**src/rtl/accum_stage_pkg.sv**
```systemverilog
// Shared types for the online-softmax output accumulator: element/vector types,
// saturation bounds and the accumulator FSM state encoding.
package accum_stage_pkg;

    localparam int INT_W   = 8;
    localparam int VEC_LEN = 4;

    typedef logic signed [INT_W-1:0] INT_T;
    typedef INT_T [VEC_LEN-1:0]      STAR_VECTOR_T;

    localparam INT_T INT_MAX = {1'b0, {(INT_W-1){1'b1}}};
    localparam INT_T INT_MIN = {1'b1, {(INT_W-1){1'b0}}};

    typedef enum logic [1:0] {
        IDLE  = 2'd0,
        ACCUM = 2'd1,
        FLUSH = 2'd2
    } ACCUM_STATE_T;

endpackage

```
**src/rtl/accum_stage_sat_add.sv**
```systemverilog
// Single-element signed adder; clamps to [INT_MIN, INT_MAX] when
// ACCUM_SATURATE_EN is defined, otherwise wraps modulo 2^INT_W.
module sat_add_int
    import accum_stage_pkg::*;
(
    input  INT_T a,
    input  INT_T b,
    output INT_T y
);

`ifdef ACCUM_SATURATE_EN
    logic signed [INT_W:0] sum;

    assign sum = {a[INT_W-1], a} + {b[INT_W-1], b};

    // Overflow shows up as the guard bit disagreeing with the result sign bit.
    always_comb begin
        y = sum[INT_W-1:0];
        if (sum[INT_W] != sum[INT_W-1])
            y = sum[INT_W] ? INT_MIN : INT_MAX;
    end
`else
    assign y = a + b;
`endif

endmodule

```
**src/rtl/accum_stage.sv**
```systemverilog
// Running output-row accumulator of the online-softmax datapath; holds finished
// rows for downstream under valid/ready. Saturating adds under ACCUM_SATURATE_EN.
module accum_stage
    import accum_stage_pkg::*;
#(
    parameter int N_KEYS = 64
) (
    input  logic         clk,
    input  logic         rst,
    input  logic         vld_in,
    output logic         rdy_out,
    input  logic         last_in,
    input  STAR_VECTOR_T acc_scaled_in,
    input  STAR_VECTOR_T v_scaled_in,
    output STAR_VECTOR_T acc_out,
    output logic         vld_out,
    input  logic         rdy_in,
    output STAR_VECTOR_T o_out,
    output logic         row_err
);

    localparam int CNT_W = (N_KEYS > 1) ? $clog2(N_KEYS) : 1;
    localparam logic [CNT_W-1:0] LAST_CNT = CNT_W'(N_KEYS - 1);

    ACCUM_STATE_T     state;
    logic [CNT_W-1:0] cnt;
    STAR_VECTOR_T     acc;
    STAR_VECTOR_T     sum_vec;
    logic             accept;
    logic             first_beat;
    logic             row_end;

    for (genvar i = 0; i < VEC_LEN; i++) begin : g_add
        sat_add_int u_add (
            .a(acc_scaled_in[i]),
            .b(v_scaled_in[i]),
            .y(sum_vec[i])
        );
    end

    assign rdy_out    = (state != FLUSH) || rdy_in;
    assign accept     = vld_in && rdy_out;
    // Any beat outside ACCUM starts a fresh row, so the prior accumulator is zero.
    assign first_beat = (state != ACCUM);
    assign row_end    = last_in || (cnt == LAST_CNT);

    assign acc_out = acc;
    assign o_out   = acc;
    assign vld_out = (state == FLUSH);

    // A beat accepted in the flush cycle both drains the old row and opens the next.
    always_ff @(posedge clk) begin
        if (rst) begin
            state   <= IDLE;
            cnt     <= '0;
            acc     <= '0;
            row_err <= 1'b0;
        end else begin
            row_err <= 1'b0;
            if (accept) begin
                acc     <= first_beat ? v_scaled_in : sum_vec;
                row_err <= row_end && last_in && (cnt != LAST_CNT);
                if (row_end) begin
                    state <= FLUSH;
                    cnt   <= '0;
                end else begin
                    state <= ACCUM;
                    cnt   <= first_beat ? CNT_W'(1) : cnt + 1'b1;
                end
            end else if (state == FLUSH && rdy_in) begin
                state <= IDLE;
                acc   <= '0;
            end
        end
    end

endmodule

```
**config.mk**
```make
export PLATFORM = asap7
export DESIGN_NAME = accum_stage
export DESIGN_NICKNAME = d
export VERILOG_FILES = /design/src/rtl/accum_stage_pkg.sv /design/src/rtl/accum_stage_sat_add.sv /design/src/rtl/accum_stage.sv
export SDC_FILE = /design/constraint.sdc
export NUM_CORES = 1
export LEC_CHECK = 0
export ABC_AREA = 1
export BUFFER_PORTS_ARGS = -buffer_cell BUFx4_ASAP7_75t_R
export CORE_ASPECT_RATIO = 1.2
export CORE_MARGIN = 1
export CORE_UTILIZATION = 58
export CORNER = WC
export DETAILED_ROUTE_END_ITERATION = 8
export PLACE_DENSITY = 0.95
export SLEW_MARGIN = 20
export SYNTH_ARGS = -nofsm -noshare
export SYNTH_HDL_FRONTEND = slang
export SYNTH_SLANG_ARGS = --single-unit
export TNS_END_PERCENT = 5
```
**constraint.sdc**
```tcl
# times in ps, capacitances in fF
create_clock -name clk -period 1100 [get_ports clk]
set_clock_uncertainty 20 [all_clocks]
set_input_delay 220 -clock clk [delete_from_list [all_inputs] [get_ports clk]]
set_output_delay 220 -clock clk [all_outputs]
set_load 2 [all_outputs]
```
==> results.txt, run 1 <==
- The number of slew-limit violations in the final report was 0.
* Via count of the first global-routing pass: 4527
- Overall die area: between 100 and 150 um2
- Gpl congestion: 0.569
* Post-Synthesis Cells: 535
- The flow ran to the end, and the final reports show no timing, DRC or antenna violations.
* Number of buffers added on ports: 135
* Hold buffers post-CTS: 0
- For this block, the routed nets add up to 1160 um of wire.
* CTS clock-pin slew for the worst setup and hold paths: between 30 and 40 ps
- 0 antenna diodes ended up in the layout.
- The number of nets handed over by synthesis was 608.
* Total global routing overflow: 0
- Overall fraction of global-route tracks in use: 0.0987
- Share of total power in sequential cells: 0.318
- OpenSTA, run right after detailed placement, puts the worst setup slack at 383 ps.
* Areal power density over the cells: 1670 nW/um2
* Flip-flop and latch area: between 10 and 15 um2
- H-tree levels: 2
- Across the run, the number of max-cap violations was 0.
- Largest incremental delay on the critical path: between 100 and 150 ps
- Most common cell after layout, fill and taps aside: BUFx4
- The clock passes through at most 2 buffers.
- After the first detailed-routing iteration, the DRC count stood at 54.
* Floorplan core area: slightly below 100 um2
* Filler Cell Count: 499
- For this run, the number of Yosys warnings is 1.
- VDD sags by at most 1.11 mV.
- The first global-routing pass estimated 1890 um of wire.
* Combinational share of power: 0.458
- Top library cells by usage in the layout, fill and taps aside: 140 x BUFx4, 83 x INVx1, 68 x NAND2x1
- Area of the multi-input gates: 39.1 um2
- Clk sinks: between 40 and 50
* Number of iterations in the first detailed-routing pass: 4
- Required time of the worst setup path: 1138 ps
* Achievable frequency: 1580 MHz
* Number of clock buffers inserted by TritonCTS: 5
* Crit path max-delay family: buffers and inverters
* Resized Gates After CTS: 0
- Switching component of the power: 40.6 uW
- The synthesized design contains 41 register bits.
- Among all stages on the critical path, the largest delay is contributed by BUFx2.
- Library cell used as clock root buffer: BUFx4
- Worst Hold Margin: 85.2 ps
- Buffers & Inverters on Critical Path: 4
* Int Power: 79.2 uW
- Summed over all failing endpoints, the final setup total negative slack is 0 ps.
- In the finished design, the share of the clock period the worst path needs comes to 0.577.
* Average wire per cell in the routed design: 1.64 um
- The share of the Yosys chip area taken by registers is 0.203.
- Ratio of routed vias to standard cells: between 6 and 7
* FP Rows: 40
* Number of cells after detailed placement: 696
- Dividing the synthesized area by the synthesized cell count gives between 0.1 and 0.15 um2.
- Initial core utilization: 0.597
- In this run the tightest slew margin relative to its limit is 0.295.
- Kind of end point of the critical path: flip-flop
- Fraction of layout instances using a drive strength above 1: 0.385
- Area delta synth->final: 23.0%
* Critical path fanouts, max: 26
- The share of total power dissipated in the clock network is 0.224.
- The mapped netlist covers 58.9 um2.
* TritonCTS clock tree: built
- CP startpoint kind: input port
- Die extent in y: 13.0 um
* Number of distinct library cells after synthesis: 25
- In this run the static leakage power is 0.897 uW.
* Post-layout instance count excluding filler cells: ~700
- Number of top-level pins: between 100 and 150
- Remaining DRCs: 0
- Arrival time at the worst endpoint: 673 ps
- Crit Path Category: in -> reg
- Traced cell by cell, the critical path runs through BUFx4 -> INVx1 -> AND3x2 -> NOR2x2 -> BUFx2 -> INVx1 -> AO21x1 -> AO21x1 -> AOI21x1.
- At the pin with the least slew margin, the transition time is roughly 230 ps.
- Worst-Skew Late Latency: about 83 ps
- Once detailed placement completed, the half-perimeter wirelength came to about 960 um.
- After the last flow step, the layout net total stands at 698.
* Worst hold path class: reg -> reg
- Maximum number of pins on one net before global-route repair: 58
* Vias: 4455
- In the post-route analysis, the smallest setup slack over all paths is 466 ps.
* Final Hold Vio Count: 0
- Post-CTS timing repair inserted 0 buffers for setup.
- For the finished layout, the period the worst path requires is ~630 ps.
- Horizontal die dimension: roughly 11 um
- Of the total power, the share spent switching nets is 0.336.
- The detail route stage leaves a number of antenna-violating nets equal to 0.
* Final setup fails: 0
- Setup repair after global routing left no endpoint under its margin.
==> metal layers <==
layer / vias up / track usage / wire length (um)
M7: - / 0 / 0
M6: 0 / 0 / 0
M5: 0 / 0.0370 / 77
M4: 81 / 0.0437 / 118
M3: 254 / 0.210 / 572
M2: 2290 / 0.189 / 389
M1: 1830 / - / -
==> worst min-delay path: stages (launching register included) <==
cell and delay (ps):
DFFHQNx1 76, INVx1 19, NAND2x1 21, AOI21x1 15
==> kinds of logic after synthesis <==
family | share of synthesized area
buffers and inverters | 0.133
xor gates and xnor gates | 0.112
DFF | 0.203
adders and majority gates | 0.0139
and+or+nand+nor | 0.242
AOI/OAI and AO/OA | 0.296
==> state kept, by name, summed over array words and instances, names as in the netlist <==
name / cells
acc_out: 32
row_err: 1
state: 2
cnt: 6
==> synth_stat cells, drive strengths merged <==
| cell | n | area share |
|---|---|---|
| INV | 84 | 0.063 |
| OR4 | 1 | 0.0017 |
| NAND3 | 9 | 0.025 |
| OR2 | 5 | 0.0074 |
| OA21 | 13 | 0.023 |
| FA | 4 | 0.014 |
| AND2 | 27 | 0.040 |
| NOR2 | 35 | 0.055 |
| AO31 | 1 | 0.0040 |
| AOI21 | 51 | 0.10 |
| OR3 | 1 | 0.0015 |
| BUF | 56 | 0.071 |
| OA211 | 2 | 0.0040 |
| OAI21 | 57 | 0.11 |
| DFFHQN | 41 | 0.20 |
| XNOR2 | 8 | 0.022 |
| XOR2 | 33 | 0.090 |
| AO21 | 24 | 0.036 |
| AND3 | 7 | 0.011 |
| NAND2 | 68 | 0.10 |
| AO32 | 8 | 0.016 |
==> power by group through the flow <==
stage                     clock [uW]  sequential, uW  combinational (uW)
after floorplan                    0            39.7                40.1
after global placement             0            39.8                54.2
after detailed placement           0            39.8                55.0
after CTS                       27.3            38.4                55.2
after global routing            28.5            38.5                57.8
final                           27.0            38.4                55.2
==> path summary, 6_finish.rpt <==
path                                  from  slack (ps)                        to  depth (start not counted)
hold reg to reg   acc_out[27]$_SDFFE_PP0P_          85  acc_out[27]$_SDFFE_PP0P_                          3
setup / recovery                    rdy_in         466  acc_out[28]$_SDFFE_PP0P_                          9
setup reg to reg     state[1]$_SDFFE_PP0P_         512  acc_out[28]$_SDFFE_PP0P_                          8
hold / removal    acc_out[27]$_SDFFE_PP0P_          85  acc_out[27]$_SDFFE_PP0P_                          3
==> cell type report <==
| type | count | share of cell area |
|---|---|---|
| Multi-Input combinational cell | 354 | 0.539 |
| Timing Repair Buffer | 139 | 0.197 |
| Sequential cell | 41 | 0.165 |
| Inverter | 84 | 0.0509 |
| Tap cell | 80 | 0.0322 |
| Clock buffer | 6 | 0.0131 |
| Clock inverter | 2 | 0.00242 |
==> stage by stage <==
step                      total power [uW]   util  cell area [um2]
final                                  121  0.735             72.4
after global routing                   125  0.735             72.4
after CTS                              121  0.732             72.1
after detailed placement              94.8  0.720             71.0
after global placement                94.0  0.720             71.0
after floorplan                       79.9      -             58.9
Note: power is estimated with default switching activity, not from simulation.
==> run 2, diff against run 1 <==
Settings changed: ABC_AREA 1 to 0, CORE_UTILIZATION 58 to 48, PLACE_DENSITY 0.95 to 0.9.
Clock period 1100 ps to 545 ps, I/O delays scaled along.
==> run 2 against run 1 <==
  * Total power grew 89%
  * Register-to-register slack lost 450 ps
  * Sequential power grew 110%
  * Sequential share of layout area grew 1.3 points
  * Global-route usage shrank 0.58 points
  * Cell area shrank 7.2%
  * Routed wire length grew 6.8%
  * Core utilization shrank 12 points
  * Critical path type is now reg -> out
  * Largest power group unchanged
==> results.txt, run 2 <==
- Status: finished clean (unchanged)
* Min Clock Period, post-route: 512 ps
* Die extent in y: 13.7 um (was 13.0 um)
- Critical path fanouts, max: 12 (was 26)
- The xor/xnor share of the synthesized area is 0.139 (was 0.112).
* Maximum count of clock buffers along a single path: 2 (unchanged)
* Final setup fails: 0 (unchanged)
- The complex-gate fraction of the synthesized area is 0.241 (was 0.296).
* Leading post-synthesis cells by cell area: DFFHQNx1 22%, XNOR2x2 8.9%, BUFx2 6.4%, XOR2x2 5.0%, AND2x2 5.0% (was DFFHQNx1 20%, OAI21x1 11%, NAND2x1 10%, AOI21x1 10%, XOR2x2 9.0%)
- Crit Path Category: reg -> out (was in -> reg)
- The post-detailed-placement cell area is 66.4 um2 (was 71.0 um2).
- Max Transition Viols Final: 0 (unchanged)
- Detailed-routing wirelength on M2: 414 um (was 389 um)
- Ys async rst share: 0 (unchanged)
- Number of top-level pins: 136 (unchanged)
- Setup TNS: 0 ps (unchanged)
- The stage delay of the slowest cell on the critical path is 91 ps (was 130 ps).
- The number of diodes added for antenna fixing was 0 (unchanged).
- The number of library cell types mapped by synthesis came to 38 (was 25).
- The flip-flop count of the largest register, all copies and words added came to 32 (unchanged).
- The critical path buffer and inverter count is 2 (was 4).
- Number of iterations in the first detailed-routing pass: 4 (unchanged)
- The count of port buffers added during placement was 135 (unchanged).
* FF+latch count, synth: 41 (unchanged)
* Most used flip-flop cell after synthesis: DFFHQNx1 (unchanged)
- The type of element capturing the critical path is a primary output (was flip-flop).
* P_leak: 0.877 uW (was 0.897 uW)
- The kind of path behind the tightest hold check is in -> reg (was reg -> reg).
- The number of failing hold endpoints at the final stage came to 0 (unchanged).
- Overall die area: 160 um2 (was 146 um2)
- Required time of the worst setup path: 416 ps (was 1138 ps)
- Via count of the first global-routing pass: 4229 (was 4527)
- The pin count of the biggest net entering global routing is 26 (was 58).
- The mean post-synth cell area was 0.118 um2 (was 0.110 um2).
- Crit-path slowest cell: OR3x1 (was BUFx2)
- The clock root buffer master is BUFx4 (unchanged).
- The arrival time of the worst setup path was 383 ps (was 673 ps).
- Drt first-iter violations: 78 (was 54)
* Areal power density over the cells: 3390 nW/um2 (was 1670 nW/um2)
- The final instance area is 67.2 um2 (was 72.4 um2).
* Number of cells after detailed placement: 625 (was 696)
- Final clock period utilization by the worst path: 0.939
* Number of clock buffers inserted by TritonCTS: 5 (unchanged)
- The cell class contributing the biggest share of worst-path delay is buffers and inverters (unchanged).
- The portion of synthesized cell area occupied by the leading cell type is 0.220 (was 0.203).
- The arithmetic-cell share of the synthesized area counting full adders, half adders and majority gates is 0.0537 (was 0.0139).
* TritonCTS clock tree: built (unchanged)
* Post-layout instance count excluding filler cells: 632 (was 706)
- Achievable frequency: 1950 MHz
* Slew margin rel.: 0.425 (was 0.295)
* Post-Synthesis Cells: 459 (was 535)
* Most common cell after layout, fill and taps aside: BUFx4 (unchanged)
- Top post-synthesis cells by count: 53 x INVx1, 48 x BUFx2, 41 x DFFHQNx1, 31 x AND2x2, 30 x XNOR2x2 (was 83 x INVx1, 68 x NAND2x1, 57 x OAI21x1, 51 x AOI21x1, 51 x BUFx2).
- Horizontal die dimension: 11.7 um (was 11.2 um)
- The post-detailed-route via-to-cell ratio is 6.95 (was 6.31).
* Floorplan core area: 110 um2 (was 98.6 um2)
- The first-pass GRT wire length was 1910 um (was 1890 um).
- Detailed-routed wire length on M3: 574 um (was 572 um)
* Final WL: 1240 um (was 1160 um)
- Warnings, synthesis: 1 (unchanged)
- H-tree levels: 2 (unchanged)
- The slew at the pin with the worst max-slew slack is 184 ps (was 226 ps).
- The combinational family with the most area after synthesis was compound AO/OA/AOI/OAI gates (unchanged).
- Overall fraction of global-route tracks in use: 0.0928 (was 0.0987)
* Gpl congestion: 0.563 (was 0.569)
- Top library cells by usage in the layout, fill and taps aside: 140 x BUFx4, 53 x INVx1, 41 x DFFHQNx1 (was 140 x BUFx4, 83 x INVx1, 68 x NAND2x1)
* M4 routed WL: 167 um (was 118 um)
* Worst-Skew Late Latency: 82 ps (was 83 ps)
* CTS clock-pin slew for the worst setup and hold paths: 38 ps (was 39 ps)
- The total grt overflow was 0 (unchanged).
- The wire length per cell came to 1.96 um (was 1.64 um).
- Post-synth net total: 532 (was 608)
* Worst voltage drop across the vdd grid: 1.36 mV (was 1.11 mV)
- The standard-cell row count is 42 (was 40).
- Cell with the most instances after synthesis: INVx1 (unchanged)
- Critical path, cell by cell: BUFx3 -> OR3x1 -> BUFx4 (was BUFx4 -> INVx1 -> AND3x2 -> NOR2x2 -> BUFx2 -> INVx1 -> AO21x1 -> AO21x1 -> AOI21x1)
- The count of vias placed by the detailed router came to 4394 (was 4455).
- The number of remaining DRC errors came to 0 (unchanged).
- The hold buffer count at CTS is 0 (unchanged).
* Mapped Area: 54.3 um2 (was 58.9 um2)
* Fraction of layout instances using a drive strength above 1: 0.562 (was 0.385)
- Resized Gates After CTS: 0 (unchanged)
* CP startpoint kind: flip-flop (was input port)
- Post-CTS Repair Setup Buffers: 0 (unchanged)
- Initial core utilization: 0.495 (was 0.597)
- The area growth from synthesis to layout came to 23.8% (was 23.0%).
- Simple-Gate Fraction of Synth Area: 0.217 (was 0.242)
- The final-stage net count is 621 (was 698).
- The max-cap violation count was 0 (unchanged).
- The final antenna-violating net count came to 0 (unchanged).
* Clk sinks: 41 (unchanged)
- Unrepaired setup endpoints after global routing: no (unchanged)
- The half-perimeter wire length of the detailed placement result was 990 um (was 959 um).
- The sequential cell area fraction in the yosys report was 0.220 (was 0.203).
- Library cell occupying the most area in the post-synthesis netlist: DFFHQNx1 (unchanged)
## run 2: changes by cell type after synthesis, moves of 22 or more
cell,previous run,this run
AOI21x1,51,2
INVx1,83,53
NAND2x1,68,18
NOR2x1,32,7
OAI21x1,57,9
XNOR2x2,8,30
## run 2: final timing paths
| path | start | to | slack (ps) | cells after the start |
|---|---|---|---|---|
| worst min-delay path | last_in | row_err$_SDFF_PP0_ | 39 | 2 |
| worst max register to register | state[1]$_SDFFE_PP0P_ | acc_out[6]$_SDFFE_PP0P_ | 60 | 6 |
| worst max-delay path | state[1]$_SDFFE_PP0P_ | rdy_out | 33 | 3 |
| worst min register to register | acc_out[13]$_SDFFE_PP0P_ | acc_out[13]$_SDFFE_PP0P_ | 56 | 1 |
## run 2: power breakdown
part	internal, uW	switching, uW	total (uW)	leakage [uW]
Combinational	59.0	44.7	104	0.752
Sequential	76.6	2.71	79.5	0.111
Clock	19.6	24.2	43.8	0.0136
Total	155	71.6	228	0.877
## run 2: kinds of logic (layout without fill, tap and decap cells)
family / Yosys count / after routing
and+or+nand+nor: 124 / 124
DFF: 41 / 41
xor gates and xnor gates: 47 / 47
adders and majority gates: 20 / 20
buffers and inverters: 114 / 203
AOI/OAI and AO/OA: 113 / 113
## run 2: cell type report
cell class                      instances  area, um2
Fill cell                             553       42.4
Multi-Input combinational cell        304       35.3
Timing Repair Buffer                  141       14.2
Sequential cell                        41       12.0
Inverter                               55       2.46
Tap cell                               84       2.45
Clock buffer                            6      0.714
Clock inverter                          1     0.0729
## run 2: through the flow
step           power, uW  hold slack [ps]  worst slack (ps)  utilization
2_1_floorplan        156             54.1              58.5            -
3_3_place_gp         185             56.3              17.0        0.606
3_5_place_dp         187             56.9              12.3        0.606
4_1_cts              228             38.9              35.7        0.613
5_1_grt              234             36.2              22.7        0.613
6_report             228             39.1              33.3        0.613
## run 2: worst reg2reg max path, stage delays in order (launching register included)
cell and delay [ps]:
DFFHQNx1 86, INVx1 59, AND3x1 54, AO21x1 92
INVx4 63, AO221x1 56, OA211x2 54
## run 2: metal layers
metal	global-route usage	vias up	share of wire
M4	0.0411	73	0.14
M7	0	-	0
M5	0.0403	0	0.065
M1	-	1693	-
M2	0.194	2268	0.33
M6	0	0	0
M3	0.180	360	0.46
==> run 3, diff against run 2 <==
Settings changed: BUFFER_PORTS_ARGS -buffer_cell BUFx4_ASAP7_75t_R to default, CORE_ASPECT_RATIO 1.2 to 1.1, CORE_UTILIZATION 48 to 58, DONT_BUFFER_PORTS from default to 1.
==> run 3 against run 2 <==
  * Core utilization decreased by 2.8 points
  * Register-to-register slack got worse by 7 ps
  * Sequential cell count unchanged
  * Setup slack improved by 19 ps
  * Non-clock buffer count decreased by 133
  * Clock power increased by 33%
  * Total power decreased by 7.6%
  * Global-route usage increased by 0.68 points
  * Critical path depth unchanged
  * Maximum frequency increased by 3.8%
  * Worst hold slack got worse by 28 ps
  * Largest power group is now registers
  * Highest routed layer unchanged
==> results.txt, run 3 (same netlist as run 2, synthesis figures left out) <==
- Drt first-iter violations: 75 (was 78)
- Via count of the first global-routing pass: 3655 (was 4229)
- Overall die area: 136 um2 (was 160 um2)
- The global routing usage summed across all routing layers is 0.0996 (was 0.0928).
- TritonCTS clock tree: built (unchanged)
- The total negative slack is 0 ps (unchanged).
- Crit Path Category: reg -> out (unchanged)
- M3 usage: 0.212 (was 0.180)
* Average wire per cell in the routed design: 2.29 um (was 1.96 um)
- The routability-driven placement congestion ratio was 0.558 (was 0.563).
- Number of buffers added on ports: 0 (was 135)
- The fraction of layout cells with a size suffix above 1 is 0.423 (was 0.562).
- The area occupied by registers was 12.0 um2 (unchanged).
- GR Layer Usage M4: 0.0568 (was 0.0411)
- The number of remaining DRC errors came to 0 (unchanged).
- Top library cells by usage in the layout, fill and taps aside: 53 x INVx1, 41 x DFFHQNx1, 31 x AND2x2 (was 140 x BUFx4, 53 x INVx1, 41 x DFFHQNx1)
- Initial core utilization: 0.592 (was 0.495)
- The pin count of the biggest net entering global routing was 22 (was 26).
* Final setup fails: 0 (unchanged)
- Status: finished clean (unchanged).
- Transition time of the tightest slew-check pin: 142 ps (was 184 ps)
* Clk sinks: 41 (unchanged)
* Max Transition Viols Final: 0 (unchanged)
- Final nets: 488 (was 621)
- Arrival time at the worst endpoint: 364 ps (was 383 ps)
- CP startpoint kind: flip-flop (unchanged)
- The largest voltage drop on the vdd net came to 1.45 mV (was 1.36 mV).
- Resized Gates After CTS: 0 (unchanged)
- The relative slew slack is 0.558 (was 0.425).
* Number of top-level pins: 136 (unchanged)
* Max reg flops: 32 (unchanged)
- Floorplan core area: 91.7 um2 (was 110 um2)
- The final antenna-violating net count came to 0 (unchanged).
- Die extent in y: 12.1 um (was 13.7 um)
- The total power after layout is 211 uW (was 228 uW).
* Final WL: 1120 um (was 1240 um)
- The commonest non-fill, non-tap cell in the layout is INVx1 (was BUFx4).
* Worst hold path class: in -> reg (unchanged)
- Critical path fanouts, max: 10 (was 12)
- The width of the die is 11.2 um (was 11.7 um).
* Min Clock Period, post-route: 493 ps (was 512 ps)
- Maximum count of clock buffers along a single path: 2 (unchanged)
* Worst-Skew Late Latency: 85 ps (was 82 ps)
* Worst Hold Margin: 11.0 ps (was 39.1 ps)
- The post-detailed-placement cell area came to 52.3 um2 (was 66.4 um2).
- Number of iterations in the first detailed-routing pass: 4 (unchanged)
- The number of failing hold endpoints at the final stage is 0 (unchanged).
- The multi-input combinational cell area is 35.3 um2 (unchanged).
- Unrepaired setup endpoints after global routing: no (unchanged)
- FP Rows: 37 (was 42)
* Filler Cell Count: 470 (was 553)
* Vias: 3821 (was 4394)
- Library cell used as clock root buffer: BUFx2 (was BUFx4)
* Number of clock buffers inserted by TritonCTS: 5 (unchanged)
- Achievable frequency: 2030 MHz (was 1950 MHz)
- Wire length of the first global-routing pass: 1740 um (was 1910 um)
- Area delta synth->final: -1.15% (was 23.8%)
* H-tree levels: 2 (unchanged)
* Number of inserted diodes: 0 (unchanged)
- M2 track demand over resource in global routing: 0.183 (was 0.194)
- Global-route layer with the greatest usage: M3 (was M2)
- The type of element capturing the critical path is a primary output (unchanged).
- The final cycle utilization of the critical path came to 0.905 (was 0.939).
* Summed area of non-filler cells in the final layout: 53.7 um2 (was 67.2 um2)
- The post-detailed-route via-to-cell ratio came to 7.80 (was 6.95).
- Post-detail-place hpwl: 893 um (was 990 um)
* Total global routing overflow: 0 (unchanged)
* P_leak: 0.572 uW (was 0.877 uW)
- Max-capacitance violation count: 0 (unchanged)
- The required time at the worst-slack endpoint came to 416 ps (about the same).
- CTS clock-pin slew for the worst setup and hold paths: 66 ps (was 38 ps)
- The total power density per cell area was 3920 nW/um2 (was 3390 nW/um2).
[run 3: cell count changes in the layout (fill, tap and decap cells not counted), sizes merged]
| cell | before | now |
|---|---|---|
| INV | 56 | 55 |
| BUF | 147 | 16 |
[run 3: what timing repair did]
action,4_1_cts,5_1_grt
hold buffers,2,0
endpoints found under the setup margin,0,0
endpoints found under the hold margin,5,0
setup buffers,0,0
[run 3: report_power, final]
group	switching (uW)	leakage, uW	internal, uW	total [uW]
Clock	24.5	0.0231	33.8	58.4
Sequential	2.70	0.111	76.5	79.3
Combinational	34.8	0.437	37.5	72.8
[run 3: per-stage QoR]
stage,std cells,worst slack (ps),utilization
after floorplan,459,58.5,-
after global placement,480,50.0,0.571
after detailed placement,480,47.4,0.571
after CTS,490,53.8,0.585
after global routing,490,39.0,0.585
final,490,51.9,0.585
[run 3: worst paths after layout]
kind | depth (start not counted) | slack [ps] | end | startpoint
worst max-delay path | 3 | 52 | rdy_out | state[1]$_SDFFE_PP0P_
worst min-delay path | 2 | 11 | acc_out[30]$_SDFFE_PP0P_ | v_scaled_in[30]
worst max register to register | 7 | 53 | acc_out[27]$_SDFFE_PP0P_ | state[1]$_SDFFE_PP0P_
worst min register to register | 1 | 55 | acc_out[11]$_SDFFE_PP0P_ | acc_out[11]$_SDFFE_PP0P_
[run 3: metal layers]
metal,wire [um],part of all wire
M2,336,0.30
M3,553,0.49
M4,166,0.15
M5,66,0.059
M6,0,0
M7,0,0
[run 3: area by class of cell]
class,count,share of cell area
inverters,55,0.0459
repair buffers,8,0.0109
well taps,74,0.0402
multi-input cells,304,0.658
flip-flops and latches,41,0.223
clock buffers,8,0.0225
[run 3: worst max-delay path, cell delays in order, from the launching register on]
cell and delay, ps:
DFFHQNx1 98, BUFx2 63, OR3x1 64, BUFx2 56
